File: src/rtl/wb_slot_scheduler_if.sv
// Decode-side and writeback-side signal bundle for wb_slot_scheduler.
// The master drives decode and writeback observations and receives the issue/stall verdicts.
interface wb_slot_scheduler_if;
    logic       dec_valid_i;
    logic       dec_wr_en_i;
    logic [4:0] dec_write_addr_i;
    logic [1:0] dec_lat_sel_i;
    logic [4:0] dec_read_addr_a_i;
    logic [4:0] dec_read_addr_b_i;
    logic       dec_use_a_i;
    logic       dec_use_b_i;
    logic       wb_wr_en_i;
    logic [4:0] wb_addr_i;
    logic       issue_o;
    logic       stall_o;
    logic       wb_expect_valid_o;
    logic [4:0] wb_expect_addr_o;
    logic       wb_mismatch_o;
    logic [3:0] pending_cnt_o;

    modport master (
        output dec_valid_i, dec_wr_en_i, dec_write_addr_i, dec_lat_sel_i,
        output dec_read_addr_a_i, dec_read_addr_b_i, dec_use_a_i, dec_use_b_i,
        output wb_wr_en_i, wb_addr_i,
        input  issue_o, stall_o, wb_expect_valid_o, wb_expect_addr_o,
        input  wb_mismatch_o, pending_cnt_o
    );

    modport slave (
        input  dec_valid_i, dec_wr_en_i, dec_write_addr_i, dec_lat_sel_i,
        input  dec_read_addr_a_i, dec_read_addr_b_i, dec_use_a_i, dec_use_b_i,
        input  wb_wr_en_i, wb_addr_i,
        output issue_o, stall_o, wb_expect_valid_o, wb_expect_addr_o,
        output wb_mismatch_o, pending_cnt_o
    );
endinterface

File: src/rtl/wb_slot_scheduler.sv
// Issue scheduler between decode and the fixed-latency back-end.
// A shifting reservation table (index = cycles until writeback) detects
// writeback-port conflicts, unbypassable RAW and WAW reordering, and
// cross-checks the actual writeback stream against the expected one.
module wb_slot_scheduler #(
    parameter int ALU_LAT = 2,
    parameter int MEM_LAT = 3,
    parameter int MUL_LAT = 7,
    parameter int DEPTH   = 8,
    parameter int BYP_IDX = 1
) (
    input  logic               clk_i,
    input  logic               rsn_i,
    wb_slot_scheduler_if.slave bus
);

    localparam int IDX_W = $clog2(DEPTH);

    typedef struct packed {
        logic       valid;
        logic [4:0] addr;
    } entry_t;

    typedef enum logic [1:0] {
        LAT_ALU  = 2'd0,
        LAT_MEM  = 2'd1,
        LAT_MUL  = 2'd2,
        LAT_ALU2 = 2'd3
    } lat_sel_e;

    entry_t             tbl [DEPTH];
    logic [IDX_W-1:0]   lat;
    logic               rsv;
    logic               struct_hz;
    logic               raw_hz;
    logic               waw_hz;
    logic               stall;
    logic               issue;
    logic               mismatch_q;
    logic [3:0]         pending;

    // Hazard evaluation against the current (unshifted) table.
    always_comb begin
        // NOTE: every variable gets a default before any branch so no latch is inferred.
        lat       = IDX_W'(ALU_LAT);
        struct_hz = 1'b0;
        raw_hz    = 1'b0;
        waw_hz    = 1'b0;
        case (lat_sel_e'(bus.dec_lat_sel_i))
            LAT_MEM: lat = IDX_W'(MEM_LAT);
            LAT_MUL: lat = IDX_W'(MUL_LAT);
            default: lat = IDX_W'(ALU_LAT);
        endcase
        rsv       = bus.dec_wr_en_i & (bus.dec_write_addr_i != 5'd0);
        struct_hz = rsv & tbl[lat].valid;
        for (int k = 0; k < DEPTH; k++) begin
            if (tbl[k].valid) begin
                // Entries at or below BYP_IDX are forwarded by bypass_ctrl.
                if (k > BYP_IDX) begin
                    if (bus.dec_use_a_i && bus.dec_read_addr_a_i != 5'd0 &&
                        tbl[k].addr == bus.dec_read_addr_a_i)
                        raw_hz = 1'b1;
                    if (bus.dec_use_b_i && bus.dec_read_addr_b_i != 5'd0 &&
                        tbl[k].addr == bus.dec_read_addr_b_i)
                        raw_hz = 1'b1;
                end
                // An older write landing at or after our slot would overwrite us.
                if (rsv && IDX_W'(k) >= lat && tbl[k].addr == bus.dec_write_addr_i)
                    waw_hz = 1'b1;
            end
        end
        stall = bus.dec_valid_i & (struct_hz | raw_hz | waw_hz);
        issue = bus.dec_valid_i & ~stall;
    end

    // Shift the table every cycle and insert a new reservation at slot L-1.
    always_ff @(posedge clk_i) begin
        if (rsn_i) begin
            // NOTE: the table is reset explicitly because stale valid bits would cause false stalls.
            for (int k = 0; k < DEPTH; k++) tbl[k] <= '0;
            mismatch_q <= 1'b0;
        end else begin
            // NOTE: non-blocking assignments, so the later insert overrides the shift of the same slot.
            for (int k = 0; k < DEPTH - 1; k++) tbl[k] <= tbl[k + 1];
            tbl[DEPTH - 1] <= '0;
            if (issue && rsv) tbl[lat - IDX_W'(1)] <= '{valid: 1'b1, addr: bus.dec_write_addr_i};
            mismatch_q <= (bus.wb_wr_en_i != tbl[0].valid) |
                          (bus.wb_wr_en_i & (bus.wb_addr_i != tbl[0].addr));
        end
    end

    // Count valid reservations.
    always_comb begin
        pending = '0;
        for (int k = 0; k < DEPTH; k++) pending = pending + 4'(tbl[k].valid);
    end

    assign bus.issue_o           = issue;
    assign bus.stall_o           = stall;
    assign bus.wb_expect_valid_o = tbl[0].valid;
    assign bus.wb_expect_addr_o  = tbl[0].valid ? tbl[0].addr : 5'd0;
    assign bus.wb_mismatch_o     = mismatch_q;
    assign bus.pending_cnt_o     = pending;

endmodule

File: src/flat_wrapper.sv
// flat-port wrapper written by rule: the top's interface ports become plain ports
module wb_slot_scheduler_flat 
#(
    parameter int ALU_LAT = 2,
    parameter int MEM_LAT = 3,
    parameter int MUL_LAT = 7,
    parameter int DEPTH   = 8,
    parameter int BYP_IDX = 1
)
  (clk_i, rsn_i, bus_dec_valid_i, bus_dec_wr_en_i, bus_dec_write_addr_i, bus_dec_lat_sel_i, bus_dec_read_addr_a_i, bus_dec_read_addr_b_i, bus_dec_use_a_i, bus_dec_use_b_i, bus_wb_wr_en_i, bus_wb_addr_i, bus_issue_o, bus_stall_o, bus_wb_expect_valid_o, bus_wb_expect_addr_o, bus_wb_mismatch_o, bus_pending_cnt_o);
  wb_slot_scheduler_if bus_i ();
  input  logic clk_i;
  input  logic rsn_i;
  input wire logic [$bits(bus_i.dec_valid_i)-1:0] bus_dec_valid_i;
  input wire logic [$bits(bus_i.dec_wr_en_i)-1:0] bus_dec_wr_en_i;
  input wire logic [$bits(bus_i.dec_write_addr_i)-1:0] bus_dec_write_addr_i;
  input wire logic [$bits(bus_i.dec_lat_sel_i)-1:0] bus_dec_lat_sel_i;
  input wire logic [$bits(bus_i.dec_read_addr_a_i)-1:0] bus_dec_read_addr_a_i;
  input wire logic [$bits(bus_i.dec_read_addr_b_i)-1:0] bus_dec_read_addr_b_i;
  input wire logic [$bits(bus_i.dec_use_a_i)-1:0] bus_dec_use_a_i;
  input wire logic [$bits(bus_i.dec_use_b_i)-1:0] bus_dec_use_b_i;
  input wire logic [$bits(bus_i.wb_wr_en_i)-1:0] bus_wb_wr_en_i;
  input wire logic [$bits(bus_i.wb_addr_i)-1:0] bus_wb_addr_i;
  output wire logic [$bits(bus_i.issue_o)-1:0] bus_issue_o;
  output wire logic [$bits(bus_i.stall_o)-1:0] bus_stall_o;
  output wire logic [$bits(bus_i.wb_expect_valid_o)-1:0] bus_wb_expect_valid_o;
  output wire logic [$bits(bus_i.wb_expect_addr_o)-1:0] bus_wb_expect_addr_o;
  output wire logic [$bits(bus_i.wb_mismatch_o)-1:0] bus_wb_mismatch_o;
  output wire logic [$bits(bus_i.pending_cnt_o)-1:0] bus_pending_cnt_o;
  assign bus_i.dec_valid_i = bus_dec_valid_i;
  assign bus_i.dec_wr_en_i = bus_dec_wr_en_i;
  assign bus_i.dec_write_addr_i = bus_dec_write_addr_i;
  assign bus_i.dec_lat_sel_i = bus_dec_lat_sel_i;
  assign bus_i.dec_read_addr_a_i = bus_dec_read_addr_a_i;
  assign bus_i.dec_read_addr_b_i = bus_dec_read_addr_b_i;
  assign bus_i.dec_use_a_i = bus_dec_use_a_i;
  assign bus_i.dec_use_b_i = bus_dec_use_b_i;
  assign bus_i.wb_wr_en_i = bus_wb_wr_en_i;
  assign bus_i.wb_addr_i = bus_wb_addr_i;
  assign bus_issue_o = bus_i.issue_o;
  assign bus_stall_o = bus_i.stall_o;
  assign bus_wb_expect_valid_o = bus_i.wb_expect_valid_o;
  assign bus_wb_expect_addr_o = bus_i.wb_expect_addr_o;
  assign bus_wb_mismatch_o = bus_i.wb_mismatch_o;
  assign bus_pending_cnt_o = bus_i.pending_cnt_o;
  wb_slot_scheduler #(.ALU_LAT(ALU_LAT), .MEM_LAT(MEM_LAT), .MUL_LAT(MUL_LAT), .DEPTH(DEPTH), .BYP_IDX(BYP_IDX)) u_core (.clk_i(clk_i), .rsn_i(rsn_i), .bus(bus_i));
endmodule
File: config.mk
export PLATFORM = ihp-sg13g2
export DESIGN_NAME = wb_slot_scheduler_flat
export DESIGN_NICKNAME = d
export VERILOG_FILES = /design/src/rtl/wb_slot_scheduler_if.sv /design/src/rtl/wb_slot_scheduler.sv /design/src/flat_wrapper.sv
export SDC_FILE = /design/constraint.sdc
export NUM_CORES = 1
export LEC_CHECK = 0
export BUFFER_PORTS_ARGS = -buffer_cell sg13g2_buf_4
export CAP_MARGIN = 15
export CORE_ASPECT_RATIO = 1.5
export CORE_MARGIN = 20
export CORE_UTILIZATION = 45
export CTS_BUF_LIST = sg13g2_buf_16
export DETAILED_ROUTE_END_ITERATION = 12
export MAX_ROUTING_LAYER = Metal4
export PLACE_DENSITY = 0.68
export REMOVE_ABC_BUFFERS = 1
export SLEW_MARGIN = 20
export SYNTH_ARGS = -nofsm -noshare
export SYNTH_HDL_FRONTEND = slang
export SYNTH_SLANG_ARGS = --single-unit
File: constraint.sdc
create_clock -name clk_i -period 2.05 [get_ports clk_i]
set_clock_uncertainty 0.1 [all_clocks]
set_input_delay 0.1025 -clock clk_i [delete_from_list [all_inputs] [get_ports clk_i]]
set_output_delay 0.1025 -clock clk_i [all_outputs]
set_load 0.05 [all_outputs]
File: ihp-sg13g2_excerpts/config.mk
# Some lines of ihp-sg13g2/config.mk
# A value set with ?= is a default, which the design's own settings replace.
export DONT_USE_CELLS += \
sg13g2_lgcp_1 \
sg13g2_sighold \
sg13g2_slgcp_1 \
sg13g2_dfrbp_2
export MIN_ROUTING_LAYER    ?= Metal2
export MAX_ROUTING_LAYER    ?= Metal5
File: ihp-sg13g2_excerpts/tech.lef
# Some lines of ihp-sg13g2/lef/sg13g2_tech.lef
LAYER Metal1
  TYPE ROUTING ;
  DIRECTION HORIZONTAL ;
  PITCH 0.42 ;
  WIDTH 0.16 ;
END Metal1
LAYER Metal2
  TYPE ROUTING ;
  DIRECTION VERTICAL ;
  PITCH 0.48 ;
  WIDTH 0.20 ;
END Metal2
LAYER Metal3
  TYPE ROUTING ;
  DIRECTION HORIZONTAL ;
  PITCH 0.42 ;
  WIDTH 0.20 ;
END Metal3
LAYER Metal4
  TYPE ROUTING ;
  DIRECTION VERTICAL ;
  PITCH 0.48 ;
  WIDTH 0.20 ;
END Metal4
LAYER Metal5
  TYPE ROUTING ;
  DIRECTION HORIZONTAL ;
  PITCH 0.42 ;
  WIDTH 0.20 ;
END Metal5
# Some lines of ihp-sg13g2/lef/sg13g2_stdcell.lef
SITE CoreSite
  CLASS CORE ;
  SIZE 0.48 BY 3.78 ;
END CoreSite
File: ihp-sg13g2_excerpts/setRC.tcl
# Some lines of ihp-sg13g2/setRC.tcl
# kohm/um and pF/um, for estimates until the routed wires are extracted.
set_layer_rc -layer Metal2 -resistance 2.53519E-03 -capacitance 1.69121E-04
set_layer_rc -layer Metal3 -resistance 1.54329E-03 -capacitance 1.82832E-04
set_layer_rc -layer Metal4 -resistance 6.31424E-04 -capacitance 1.66454E-04
set_layer_rc -layer Metal5 -resistance 6.84051E-04 -capacitance 8.57431E-05
set_wire_rc -signal -resistance 2.07259E-03 -capacitance 1.73072E-04
set_wire_rc -clock -resistance 2.48603E-03 -capacitance 1.44812E-04
File: ihp-sg13g2_excerpts/cells.lib
/* An excerpt, not the whole library; the values are those that the flow read. Cells: for some kinds
   of gate, the type with the most total area after synthesis of run 1. Some cells of the worst
   setup path after layout of run 1 are included. Some of that path's arcs have their delay table,
   in full. Of an arc's conditions, only those that set its delay on the path are kept. Further
   tables are examples, with their first few index points only. Everything else is left out. */
/* ihp-sg13g2/lib/sg13g2_stdcell_typ_1p20V_25C.lib */
library (sg13g2_stdcell_typ_1p20V_25C) {
  delay_model : table_lookup;
  capacitive_load_unit (1,pf);
  leakage_power_unit : "1pW";
  time_unit : "1ns";
  voltage_unit : "1V";
  nom_temperature : 25;
  nom_voltage : 1.2;
  operating_conditions (sg13g2_stdcell_typ_1p20V_25C) {
    process : 1;
    temperature : 25;
    voltage : 1.2;
  }
  lu_table_template (TIMING_DELAY_7x7ds1) {
    variable_1 : input_net_transition;
    variable_2 : total_output_net_capacitance;
  }
  power_lut_template (passive_POWER_7x1ds1) {
    variable_1 : input_transition_time;
  }
  cell (sg13g2_a21oi_1) {
    area : 9.072;
    pin (Y) {
      direction : "output";
      function : "!((A1*A2)+B1)";
      max_capacitance : 0.3;
      timing () {
        related_pin : "A2";
        timing_sense : negative_unate;
        timing_type : combinational;
        cell_fall (TIMING_DELAY_7x7ds1) {
          index_1 ("0.0186, 0.0966, 0.174, 0.3294, 0.6408, 1.263, 2.5074");
          index_2 ("0.001, 0.0234, 0.039, 0.0648, 0.108, 0.18, 0.3");
          values ( \
            "0.0437264, 0.138243, 0.202253, 0.307777, 0.484323, 0.777835, 1.26719", \
            "0.0725252, 0.175583, 0.240124, 0.345771, 0.522307, 0.816419, 1.30523", \
            "0.0914559, 0.207923, 0.275062, 0.381905, 0.558629, 0.85247, 1.34211", \
            "0.117786, 0.261257, 0.336195, 0.449849, 0.629933, 0.924408, 1.41415", \
            "0.153592, 0.344823, 0.436272, 0.566693, 0.762833, 1.06775, 1.55973", \
            "0.200996, 0.46861, 0.587389, 0.752247, 0.983912, 1.32493, 1.84301", \
            "0.265774, 0.637842, 0.805929, 1.027, 1.32473, 1.73945, 2.33171" \
          );
        }
      }
    }
    pin (A1) {
      direction : "input";
      capacitance : 0.00301392;
    }
    pin (A2) {
      direction : "input";
      capacitance : 0.00304949;
    }
    pin (B1) {
      direction : "input";
      capacitance : 0.00287829;
    }
  }
  cell (sg13g2_dfrbpq_1) {
    area : 48.9888;
    cell_leakage_power : 510.516;
    pin (Q) {
      direction : "output";
      function : "IQ";
      max_capacitance : 0.3;
    }
    pin (CLK) {
      direction : "input";
      capacitance : 0.00276968;
      internal_power () {
        rise_power (passive_POWER_7x1ds1) {
          index_1 ("0.0186, 0.0966, 0.174");
          values ( \
            "0.0110468, 0.0106605, 0.0106869" \
          );
        }
      }
    }
    pin (D) {
      direction : "input";
      capacitance : 0.00141962;
    }
    pin (RESET_B) {
      direction : "input";
      capacitance : 0.00508666;
    }
    ff (IQ,IQN) {
      clear : "RESET_B'";
      clocked_on : "CLK";
      next_state : "D";
    }
  }
  cell (sg13g2_mux2_1) {
    area : 18.144;
    pin (X) {
      direction : "output";
      function : "(!S*A0)+(S*A1)";
      max_capacitance : 0.3;
      timing () {
        related_pin : "S";
        timing_sense : negative_unate;
        timing_type : combinational;
        when : "(A0 * !A1)";
        cell_rise (TIMING_DELAY_7x7ds1) {
          index_1 ("0.0186, 0.0966, 0.174, 0.3294, 0.6408, 1.263, 2.5074");
          index_2 ("0.001, 0.0234, 0.039, 0.0648, 0.108, 0.18, 0.3");
          values ( \
            "0.115562, 0.184804, 0.228487, 0.300162, 0.420002, 0.619189, 0.950864", \
            "0.148863, 0.218209, 0.261906, 0.333675, 0.453421, 0.652689, 0.984593", \
            "0.169573, 0.238893, 0.282511, 0.354227, 0.473924, 0.673092, 1.00505", \
            "0.198968, 0.268352, 0.312032, 0.383808, 0.503451, 0.702602, 1.03451", \
            "0.239616, 0.309238, 0.352924, 0.424786, 0.544443, 0.743686, 1.07545", \
            "0.291374, 0.361519, 0.405289, 0.477068, 0.596893, 0.796155, 1.12786", \
            "0.354329, 0.426147, 0.46997, 0.541779, 0.661602, 0.861093, 1.19323" \
          );
        }
      }
    }
    pin (A0) {
      direction : "input";
      capacitance : 0.00278055;
    }
    pin (A1) {
      direction : "input";
      capacitance : 0.00288461;
    }
    pin (S) {
      direction : "input";
      capacitance : 0.00505031;
    }
  }
  cell (sg13g2_nand4_1) {
    area : 10.8864;
    pin (Y) {
      direction : "output";
      function : "!(A*B*C*D)";
      max_capacitance : 0.3;
      timing () {
        related_pin : "C";
        timing_sense : negative_unate;
        timing_type : combinational;
        cell_fall (TIMING_DELAY_7x7ds1) {
          index_1 ("0.0186, 0.0966, 0.174, 0.3294, 0.6408, 1.263, 2.5074");
          index_2 ("0.001, 0.0234, 0.039, 0.0648, 0.108, 0.18, 0.3");
          values ( \
            "0.0791897, 0.257114, 0.379621, 0.581898, 0.920276, 1.48483, 2.42468", \
            "0.10484, 0.287102, 0.410026, 0.612881, 0.951772, 1.51633, 2.45636", \
            "0.122763, 0.31317, 0.436788, 0.639716, 0.978718, 1.5433, 2.48382", \
            "0.149237, 0.359991, 0.487556, 0.692292, 1.03187, 1.59691, 2.53813", \
            "0.184844, 0.43981, 0.57861, 0.793643, 1.13878, 1.70466, 2.64554", \
            "0.231357, 0.56474, 0.728882, 0.968928, 1.3381, 1.91894, 2.86522", \
            "0.305536, 0.750595, 0.96008, 1.24848, 1.67121, 2.30329, 3.28792" \
          );
        }
      }
    }
    pin (A) {
      direction : "input";
      capacitance : 0.00287103;
    }
    pin (B) {
      direction : "input";
      capacitance : 0.00301034;
    }
    pin (C) {
      direction : "input";
      capacitance : 0.00302907;
    }
    pin (D) {
      direction : "input";
      capacitance : 0.00299934;
    }
  }
  cell (sg13g2_nor2b_1) {
    area : 9.072;
    cell_leakage_power : 130.258;
    pin (Y) {
      direction : "output";
      function : "!(A+!B_N)";
      max_capacitance : 0.3;
    }
    pin (A) {
      direction : "input";
      capacitance : 0.00292348;
    }
    pin (B_N) {
      direction : "input";
      capacitance : 0.00226593;
    }
  }
  cell (sg13g2_xor2_1) {
    area : 14.5152;
    cell_leakage_power : 184.817;
    pin (X) {
      direction : "output";
      function : "(A^B)";
      max_capacitance : 0.3;
    }
    pin (A) {
      direction : "input";
      capacitance : 0.00574527;
    }
    pin (B) {
      direction : "input";
      capacitance : 0.00513561;
    }
  }
}
# After elaboration in Yosys (flattened, before gate mapping)
# Memories as Yosys holds them, arrays and structs flattened.
# Cells that the tools add are included.
[classes]
addsub = 8
magnitude_cmp = 7
n_eq_ne = 24
n_mux = 50
bitwise = 17
n_reduce_logical = 33
[op_table]
columns = ["cell", "count"]
rows = [
  ["$eq A5 B5 Y1", 20],
  ["$mux W6", 8],
  ["$mux W1", 40],
  ["$logic_and A1 B1 Y1", 30],
  ["$add A4 B1 Y4", 6],
  ["$reduce_bool A5 Y1", 3],
  ["$or A1 B1 Y1", 11],
  ["$ge A3 B3 Y1 const A", 3],
  ["$ge A1 B3 Y1 const A", 2],
  ["$ge A2 B3 Y1 const A", 2],
  ["$pmux W3 S2", 1],
  ["$and A1 B1 Y1", 5],
  ["$mux W5", 1],
  ["$ne A5 B5 Y1", 1],
  ["$sub A3 B1 Y3 const B", 1],
  ["$add A1 B1 Y2", 1],
  ["$eq A2 B1 Y1 const B", 1],
  ["$eq A2 B2 Y1 const B", 1],
  ["$ne A1 B1 Y1", 1],
  ["$not A1 Y1", 1],
]
[word_totals]
register_bits = 1
in_bits = 29
memories = 1
out_inout_bits = 13
elab_cells = 141
ram_bits = 48
[memory_table]
columns = ["name", "depth", "width", "read_ports", "rd_clocked_by_memory_dff", "write_ports", "line_no", "rtl"]
rows = [
  ["u_core.tbl", 8, 6, 9, 0, 9, "wb_slot_scheduler.sv:31", "entry_t tbl [DEPTH];"],
]

# Depth between registers and ports, before layout
# Gate-level depths: netlist of run 1.
[logic_depth]
depth_word = 30
ltp_mapped = 9

# Worst setup path before layout of run 1
# No wires, ideal clock.
[synth_path]
path_type = "register -> output"
start = "memory u_core.tbl[0][5] (netlist name)"
end = "output port bus_pending_cnt_o[1]"
slack_ns = 0.404
path_buffers = 2
stages_incl_launch_ff = 9
t_required_ns = 1.847
t_arrival_ns = 1.444
cell_sequence = "dfrbpq_1 buf_1 and2_1 buf_1 a21oi_1 a221oi_1 a21oi_1 a221oi_1 xor2_1"
[synth_lines]
columns = ["item", "line_no", "rtl"]
rows = [
  ["start, declared", "wb_slot_scheduler.sv:31", ""],
  ["end, declared", "flat_wrapper.sv:29", "output wire logic [$bits(bus_i.pending_cnt_o)-1:0] bus_pending_cnt_o;"],
]

# Use of the excerpt's cells after synthesis of run 1
[synth_cells_by_type]
columns = ["cell", "count", "area_um2"]
rows = [
  ["dfrbpq_1", 43, 2106.5],
  ["xor2_1", 66, 958.0],
  ["nor2b_1", 32, 290.3],
  ["mux2_1", 10, 181.4],
  ["nand4_1", 5, 54.4],
  ["a21oi_1", 4, 36.3],
  ["other types (24)", 138, 1482.1],
  ["total", 298, 5109.1],
]

# Slew, load and delay along the final worst setup path of run 1
# Extracted parasitics: loads include the wires, and delays are computed at the effective capacitance, not at the whole load.
[layout_path_start]
path_type = "register -> register"
launch_clk_at_ns = 0.1601
[layout_path_arcs]
columns = ["cell", "arc", "edge_in_out", "wire_delay_in_ns", "input_slew_ns", "output_load_pF", "cell_delay_ns"]
rows = [
  ["dfrbpq_1", "CLK to Q", "rise to rise", 0.0000, 0.0234, 0.0326, 0.2490],
  ["xor2_1", "A to X", "rise to rise", 0.0008, 0.1376, 0.0035, 0.1367],
  ["nor4_1", "A to Y", "rise to fall", 0.0000, 0.0653, 0.0092, 0.0729],
  ["a22oi_1", "A1 to Y", "fall to rise", 0.0002, 0.0543, 0.0083, 0.1104],
  ["a21oi_1", "A2 to Y", "rise to fall", 0.0002, 0.1071, 0.0103, 0.1186],
  ["nor4_2", "A to Y", "fall to rise", 0.0001, 0.0845, 0.0141, 0.2112],
  ["nand4_1", "C to Y", "rise to fall", 0.0001, 0.1787, 0.0419, 0.4602],
  ["mux2_1", "S to X", "fall to rise", 0.0013, 0.4765, 0.0028, 0.2239],
]
[layout_capture]
t_arrival_ns = 1.7457
t_required_ns = 1.9922
slack_ns = 0.2465

==> results.py, run 1 <==
metrics = {
    "clock_tree": {
        "root_buffer": "buf_16",
        "clkLatencyLatePin_ps": 160,
        "clk_path_buf_depth": 2,
        "htree_num_levels": 3,
        "ctsResizeCount": 0,
        "cts_sinks": 43,
        "cts.reportedPaths.clkPinSlew_ps": 20,
        "numCtsBuffers": 9,
        "tritoncts": "done",
        "cts_setup_buffers": 0,
        "ctsHoldBuffers": 0,
    },
    "grt": {
        "grt_max_degree": 9,
        "grt_pass1_vias": 2150,
        "grt_pass1_wl_mm": 14.8,
        "grt_antenna_before_repair": 0,
        "grt-ovfl-total": 0,
        "grt_usage": 0.0889,
    },
    "layout": {
        "multiInputGateArea_mm2": 0.00263,
        "regArea_mm2": 0.00211,
        "num-nets-final": 403,
        "layout-drive-gt1-share": 0.135,
        "layout.cells.non_filler": 377,
        "diodes": 0,
        "fillCellCount": 584,
        "syn2layout_area_growth_pct": 20.5,
    },
    "routing": {
        "antenna_left": 0,
        "drc": 0,
        "wl_per_cell_um": 25.2,
        "top_layer": "Metal4",
        "wl_metal4_um": 335,
        "drt-metal2-wl_mm": 5.35,
        "wl_metal3_mm": 3.82,
        "vias_per_cell": 5.50,
        "wirelength_mm": 9.50,
        "vias": 2074,
        "dr.pass1.iters": 4,
        "drtIter0Drc": 101,
    },
    "setup_path": {
        "r2r_start": "u_core.tbl[5][1]",
        "worstPathRequired_ps": 1990,
        "crit_path_end_kind": "register",
        "crit_type": "register to register",
        "ff2ff_setup_slack_ps": 250,
        "worst_setup_path_start_kind": "register",
        "timing.rr.end": "u_core.tbl[1][0]",
        "critPathArrivalTime_ps": 1750,
        "r2r.worst_path.cells": 7,
        "crit_path_max_fanout": 6,
        "critPathLaunch": "u_core.tbl[5][1]",
    },
    "logic_synthesis": {
        "syn_area_per_cell_um2": 17.1,
        "syn_inst": 298,
        "ys_types": 30,
        "ys_warn_count": 1,
        "ys.flop_type": "dfrbpq_1",
        "synth_area_leader_cell": "dfrbpq_1",
        "synthesis.area_mm2": 0.00511,
        "yosysTopAreaCellShare": 0.412,
        "yosysSeqAreaShare": 0.412,
        "synth-seq-cells": 43,
        "ys_top_cells_by_area": "dfrbpq_1 (41%), xor2_1 (19%), nor2b_1 (5.7%)",
    },
    "floorplanning": {
        "fp.dieH_um": 171,
        "io_pins": 42,
        "coreArea_mm2": 0.0108,
        "dieArea_mm2": 0.0217,
        "taps": 0,
        "die_w_um": 127,
        "rows": 33,
        "start_util": 0.474,
    },
    "power": {
        "ir_drop_v": 0.00822,
        "pwr_density_cell_mw_per_mm2": 362,
        "power_mw": 2.23,
        "power.leakage_nw": 327,
    },
    "place": {
        "io_buffers": 40,
        "place_congestion": 0.641,
        "dp_hpwl_mm": 7.55,
        "dp_cells": 363,
    },
    "sta": {
        "setup-tns-final_ps": 0,
        "finalSetupViolCount": 0,
        "min_period_ps": 1800,
        "report.final.slew_viol_count": 0,
        "grt_setup_unrepaired": "no",
        "hold_viol_final": 0,
        "drv_fanout": 0,
        "max_slew_margin": 0.810,
        "worstMarginPinSlew_ps": 476,
        "max_freq_ghz": 0.554,
        "fin_crit_sh": 0.880,
    },
    "worst_hold_path": {
        "hold_class": "primary input to register",
        "hold_path_end": "u_core.tbl[6][3]",
        "holdPathStages": 2,
        "hp-start": "bus_dec_write_addr_i[3]",
    },
    "flow_run": {
        "drv_cap": 0,
    },
    "outcome": {
        "outcome": "complete, no violations",
    },
}
-- routing by layer --
| layer | up-vias | track usage |
|---|---|---|
| Metal5 | - | - |
| Metal4 | 0 | 0.000874 |
| Metal3 | 52 | 0.0933 |
| Metal2 | 891 | 0.171 |
| Metal1 | 1131 | - |
-- final cells by class --
type,instances,area share
sequential,43,0.342
multi-input combinational,222,0.426
timing repair buffer,48,0.104
clock inverter,5,0.00442
clock buffer,9,0.0663
tie,44,0.0519
inverter,6,0.00530
-- cell usage in the layout, fill, tap and decap left out, types with 2 or more instances in the layout --
cell / n
nor2b_1: 32
a221oi_1: 3
nor3_1: 2
nor4_1: 16
and2_1: 15
tiehi: 43
a22oi_1: 7
xor2_1: 66
buf_16: 9
buf_1: 8
or4_1: 3
nor2_1: 17
a21oi_1: 4
buf_4: 40
nand3_1: 7
nand2_1: 4
o21ai_1: 9
nand4_1: 5
inv_1: 11
dfrbpq_1: 43
mux2_1: 10
xnor2_1: 17
-- registers in the layout, indices dropped and copies added (netlist names) --
signal and cells:
u_core.bus.wb_mismatch_o 1, u_core.tbl 42
-- synthesized netlist by cell type, types with 4 or more instances --
cell type	instances
xor2_1	66
dfrbpq_1	43
nor2b_1	32
nor2_1	17
xnor2_1	17
nor4_1	16
and2_1	15
buf_1	12
mux2_1	10
o21ai_1	9
a22oi_1	7
buf_4	7
nand3_1	7
inv_1	6
nand4_1	5
a21oi_1	4
nand2_1	4
-- metrics by stage --
step / util / hold slack (ps) / setup slack [ps] / instance area (um2)
final: 0.571 / 42.1 / 247 / 6160
after global routing: 0.571 / 33.5 / 125 / 6160
after CTS: 0.571 / 25.0 / 261 / 6160
after detailed placement: 0.531 / 149 / 264 / 5720
after global placement: 0.531 / 147 / 301 / 5720
after floorplan: - / 55.3 / 347 / 5080
-- worst max path at each step --
stage	to	slack, ps
2_1_floorplan	bus_pending_cnt_o[2]	350
3_3_place_gp	u_core.tbl[2][1]	300
3_5_place_dp	u_core.tbl[2][4]	260
4_1_cts	u_core.tbl[2][4]	260
5_1_grt	u_core.tbl[1][1]	120
6_report	u_core.tbl[1][0]	250
-- cells by family (layout without fill, tap and decap cells) --
family                    after synthesis  count (layout)  synth area share
muxes                                  10              10            0.0355
other                                   2              44           0.00284
AOI/OAI and AO/OA                      24              24            0.0490
buffers and inverters                  31              68            0.0710
and+or+nand+nor                       105             105             0.194
xor gates and xnor gates               83              83             0.236
DFF                                    43              43             0.412
-- report_power, final --
part | total [mW] | switching, mW | internal [mW]
Sequential | 1.16 | 0.00556 | 1.15
Combinational | 0.160 | 0.0857 | 0.0738
Clock | 0.913 | 0.269 | 0.644
Total | 2.23 | 0.360 | 1.87
-- critical path: stages (launching register included) --
cell,delay (ps)
dfrbpq_1,250
xor2_1,140
nor4_1,70
a22oi_1,110
a21oi_1,120
nor4_2,210
nand4_1,460
mux2_1,220
Power figures use the tool's default switching activity.
==> run 2: changes to the inputs <==
Settings changed: CORE_UTILIZATION 45 to 50, PLACE_DENSITY 0.68 to 0.74.
==> results.py, run 2 (synthesized netlist as in run 1, its figures left out) <==
metrics = {
    "outcome": {
        "outcome": "complete, no violations",
    },
    "floorplanning": {
        "fp.dieH_um": 164,
        "io_pins": 42,
        "dieArea_mm2": 0.0201,
        "die_w_um": 123,
        "coreArea_mm2": 0.00993,
        "start_util": 0.515,
        "taps": 0,
        "rows": 32,
    },
    "clock_tree": {
        "numCtsBuffers": 9,
        "cts_sinks": 43,
        "clkLatencyLatePin_ps": 160,
        "ctsHoldBuffers": 0,
        "clk_path_buf_depth": 2,
        "cts.reportedPaths.clkPinSlew_ps": 20,
        "root_buffer": "buf_16",
        "ctsResizeCount": 0,
        "htree_num_levels": 3,
        "tritoncts": "done",
        "cts_setup_buffers": 0,
    },
    "setup_path": {
        "slowest_stage": "nand4_1",
        "critPathMaxStageDelay_ps": 450,
        "worst_setup_path_start_kind": "register",
        "crit_path_max_fanout": 6,
        "timing.rr.end": "u_core.tbl[2][1]",
        "critPathArrivalTime_ps": 1750,
        "path_delay_family": "simple AND/OR/NAND/NOR gates",
        "r2r_start": "u_core.tbl[4][2]",
        "crit_type": "register to register",
        "worstPathRequired_ps": 1990,
        "path_buf_inv": 0,
        "crit_chain": "xor2_1, nor4_1, a22oi_1, a221oi_1, nor4_2, nand4_1, mux2_1",
        "ff2ff_setup_slack_ps": 250,
        "crit_path_end_kind": "register",
        "critPathLaunch": "u_core.tbl[4][2]",
        "r2r.worst_path.cells": 7,
    },
    "grt": {
        "grt-ovfl-total": 0,
        "grt_max_degree": 9,
        "grt_antenna_before_repair": 0,
        "grt_usage": 0.0957,
        "grt_pass1_vias": 2088,
        "grt_pass1_wl_mm": 14.8,
    },
    "sta": {
        "setup-tns-final_ps": 0,
        "hold_viol_final": 0,
        "min_period_ps": 1800,
        "report.final.slew_viol_count": 0,
        "drv_fanout": 0,
        "max_freq_ghz": 0.554,
        "fin_hold_ws_ps": 38.7,
        "worstMarginPinSlew_ps": 459,
        "grt_setup_unrepaired": "no",
        "fin_crit_sh": 0.880,
        "max_slew_margin": 0.817,
        "postLayoutSetupSlackWorst_ps": 246,
        "finalSetupViolCount": 0,
    },
    "layout": {
        "diodes": 0,
        "layout-drive-gt1-share": 0.135,
        "largest_reg_flops": 42,
        "regMostFlops": "u_core.tbl",
        "mostFrequentLayoutCells": "xor2_1 (66), dfrbpq_1 (43), tiehi (43)",
        "final_common_cell": "xor2_1",
        "layout.cells.non_filler": 377,
        "syn2layout_area_growth_pct": 20.5,
        "num-nets-final": 403,
    },
    "routing": {
        "vias_per_cell": 5.68,
        "dr.pass1.iters": 4,
        "drc": 0,
        "vias": 2141,
        "drtIter0Drc": 143,
        "wirelength_mm": 9.64,
        "antenna_left": 0,
        "wl_per_cell_um": 25.6,
    },
    "worst_hold_path": {
        "hp-start": "bus_dec_write_addr_i[3]",
        "hold_path_end": "u_core.tbl[6][3]",
        "holdPathStages": 2,
        "hold_class": "primary input to register",
    },
    "power": {
        "ir_drop_v": 0.00376,
        "power.leakage_nw": 271,
        "pwr_density_cell_mw_per_mm2": 362,
    },
    "place": {
        "dp_hpwl_mm": 7.54,
        "dp_cells": 363,
        "dp_slack_ps": 280,
        "io_buffers": 40,
        "place_congestion": 0.663,
    },
    "flow_run": {
        "drv_cap": 0,
    },
}
-- run 2: layer usage --
layer,GRT usage,vias to the layer above,routed length [um]
Metal1,-,1128,-
Metal2,0.201,924,5410
Metal3,0.0884,89,3580
Metal4,0.000725,0,647
Metal5,-,-,0
-- run 2: layout make-up --
type | instances | area, um2
clock inverter | 5 | 27.2
fill | 526 | 3770
timing repair buffer | 48 | 639
multi-input combinational | 222 | 2630
clock buffer | 9 | 408
inverter | 6 | 32.7
sequential | 43 | 2110
tie | 44 | 319
-- run 2: how the worst max path moves through the flow --
stage | endpoint | cells past startpoint
2_1_floorplan | bus_pending_cnt_o[2] | 7
3_3_place_gp | u_core.tbl[2][4] | 7
3_5_place_dp | u_core.tbl[2][1] | 7
4_1_cts | u_core.tbl[2][1] | 7
5_1_grt | u_core.tbl[2][1] | 7
6_report | u_core.tbl[2][1] | 7
-- run 2: stage by stage --
stage | utilization | power [mW] | cell area, um2
detailed placement | 0.576 | 1.32 | 5720
finish | 0.620 | 2.23 | 6160
floorplan | - | 1.24 | 5080
global route | 0.620 | 2.29 | 6160
CTS | 0.620 | 2.24 | 6160
global placement | 0.576 | 1.32 | 5720
-- run 2: where the power goes --
group / switching (mW) / internal (mW) / total, mW
sequential: 0.00550 / 1.15 / 1.16
combinational: 0.0863 / 0.0738 / 0.160
clock: 0.269 / 0.644 / 0.914
==> run 3: changes to the inputs <==
Settings changed: CORE_MARGIN 20 to unset, CTS_CLUSTER_SIZE set to 7.
==> results.py, run 3 (synthesized netlist as in run 1, its figures left out) <==
metrics = {
    "outcome": {
        "outcome": "complete, no violations",
    },
    "worst_hold_path": {
        "hold_path_end": "u_core.tbl[6][3]",
        "hp-start": "bus_dec_write_addr_i[3]",
        "hold_class": "primary input to register",
        "holdPathStages": 2,
    },
    "setup_path": {
        "ff2ff_setup_slack_ps": 290,
        "crit_path_end_kind": "register",
        "critPathLaunch": "u_core.tbl[4][0]",
        "crit_path_max_fanout": 6,
        "crit_chain": "xor2_1, nor4_1, a22oi_1, a21oi_1, nor4_2, nand4_1, mux2_1",
        "worstPathRequired_ps": 1990,
        "critPathMaxStageDelay_ps": 450,
        "path_delay_family": "simple AND/OR/NAND/NOR gates",
        "timing.rr.end": "u_core.tbl[2][0]",
        "r2r_start": "u_core.tbl[4][0]",
        "path_buf_inv": 0,
        "worst_setup_path_start_kind": "register",
        "r2r.worst_path.cells": 7,
        "slowest_stage": "nand4_1",
        "critPathArrivalTime_ps": 1700,
        "crit_type": "register to register",
    },
    "routing": {
        "drtIter0Drc": 168,
        "drc": 0,
        "wirelength_mm": 9.75,
        "wl_per_cell_um": 25.8,
        "vias_per_cell": 5.76,
        "antenna_left": 0,
        "vias": 2179,
        "dr.pass1.iters": 4,
    },
    "sta": {
        "max_slew_margin": 0.813,
        "setup-tns-final_ps": 0,
        "hold_viol_final": 0,
        "grt_setup_unrepaired": "no",
        "report.final.slew_viol_count": 0,
        "drv_fanout": 0,
        "worstMarginPinSlew_ps": 470,
        "finalSetupViolCount": 0,
        "max_freq_ghz": 0.569,
        "fin_crit_sh": 0.858,
        "postLayoutSetupSlackWorst_ps": 291,
        "min_period_ps": 1760,
    },
    "layout": {
        "layout.cells.non_filler": 378,
        "syn2layout_area_growth_pct": 20.8,
        "layout-drive-gt1-share": 0.135,
        "final_common_cell": "xor2_1",
        "mostFrequentLayoutCells": "xor2_1 (66), dfrbpq_1 (43), tiehi (43)",
        "diodes": 0,
        "num-nets-final": 404,
        "largest_reg_flops": 42,
        "regMostFlops": "u_core.tbl",
    },
    "grt": {
        "grt_antenna_before_repair": 0,
        "grt_max_degree": 9,
        "grt_usage": 0.106,
        "grt_pass1_wl_mm": 15.5,
        "grt_pass1_vias": 2197,
        "grt-ovfl-total": 0,
    },
    "floorplanning": {
        "dieArea_mm2": 0.0187,
        "taps": 0,
        "start_util": 0.515,
        "coreArea_mm2": 0.00993,
        "rows": 32,
        "die_w_um": 118,
        "io_pins": 42,
        "fp.dieH_um": 159,
    },
    "place": {
        "io_buffers": 40,
        "dp_hpwl_mm": 7.59,
        "dp_slack_ps": 303,
        "place_congestion": 0.639,
        "dp_cells": 363,
    },
    "power": {
        "pwr_density_cell_mw_per_mm2": 363,
        "ir_drop_v": 0.00313,
        "power.leakage_nw": 271,
    },
    "clock_tree": {
        "cts_setup_buffers": 0,
        "cts_sinks": 43,
        "numCtsBuffers": 9,
        "root_buffer": "buf_16",
        "clk_path_buf_depth": 2,
        "ctsResizeCount": 0,
        "cts.reportedPaths.clkPinSlew_ps": 20,
        "clkLatencyLatePin_ps": 160,
        "ctsHoldBuffers": 1,
        "tritoncts": "done",
        "htree_num_levels": 3,
    },
    "flow_run": {
        "drv_cap": 0,
    },
}
==> run 3: cell count changes in the layout (fill, tap and decap cells not counted), sizes merged <==
| cell | change |
|---|---|
| dlygate4sd3 | +1 |
==> run 3: final cells by class <==
cell class                      count  area, um2
Fill cell                         528       3750
Multi-Input combinational cell    222       2630
Sequential cell                    43       2110
Timing Repair Buffer               49        655
Clock buffer                        9        408
Tie cell                           44        319
Inverter                            6       32.7
Clock inverter                      5       27.2
==> run 3: per-stage QoR <==
stage	hold WS [ps]	utilization	cell area, um2	power (mW)
final	40.2	0.622	6170	2.24
after global routing	36.9	0.622	6170	2.30
after CTS	28.9	0.622	6170	2.25
after detailed placement	152	0.576	5720	1.32
after global placement	149	0.576	5720	1.32
after floorplan	55.3	-	5080	1.24
==> run 3: how the worst max path moves through the flow <==
stage / endpoint / slack (ps) / depth (start not counted)
after global routing: bus_pending_cnt_o[2] / 180 / 9
after global placement: u_core.tbl[2][4] / 330 / 7
after floorplan: bus_pending_cnt_o[2] / 350 / 7
final: u_core.tbl[2][0] / 290 / 7
after detailed placement: u_core.tbl[2][1] / 300 / 7
after CTS: u_core.tbl[2][3] / 320 / 7
==> run 3: report_power, final <==
group	internal [mW]	switching (mW)	total, mW
clock	0.644	0.275	0.920
sequential	1.15	0.00559	1.16
combinational	0.0746	0.0890	0.164
total	1.87	0.370	2.24
==> run 3: worst reg2reg max path, stage delays in order (launching register included) <==
cell and delay (ps):
dfrbpq_1 250, xor2_1 150, nor4_1 70, a22oi_1 80
a21oi_1 110, nor4_2 210, nand4_1 450, mux2_1 220
==> run 3: per-layer routing <==
| metal | GRT usage | up-vias | wire, um |
|---|---|---|---|
| Metal1 | - | 1133 | - |
| Metal2 | 0.218 | 964 | 5460 |
| Metal3 | 0.102 | 82 | 3680 |
| Metal4 | 0 | 0 | 619 |
| Metal5 | - | - | 0 |
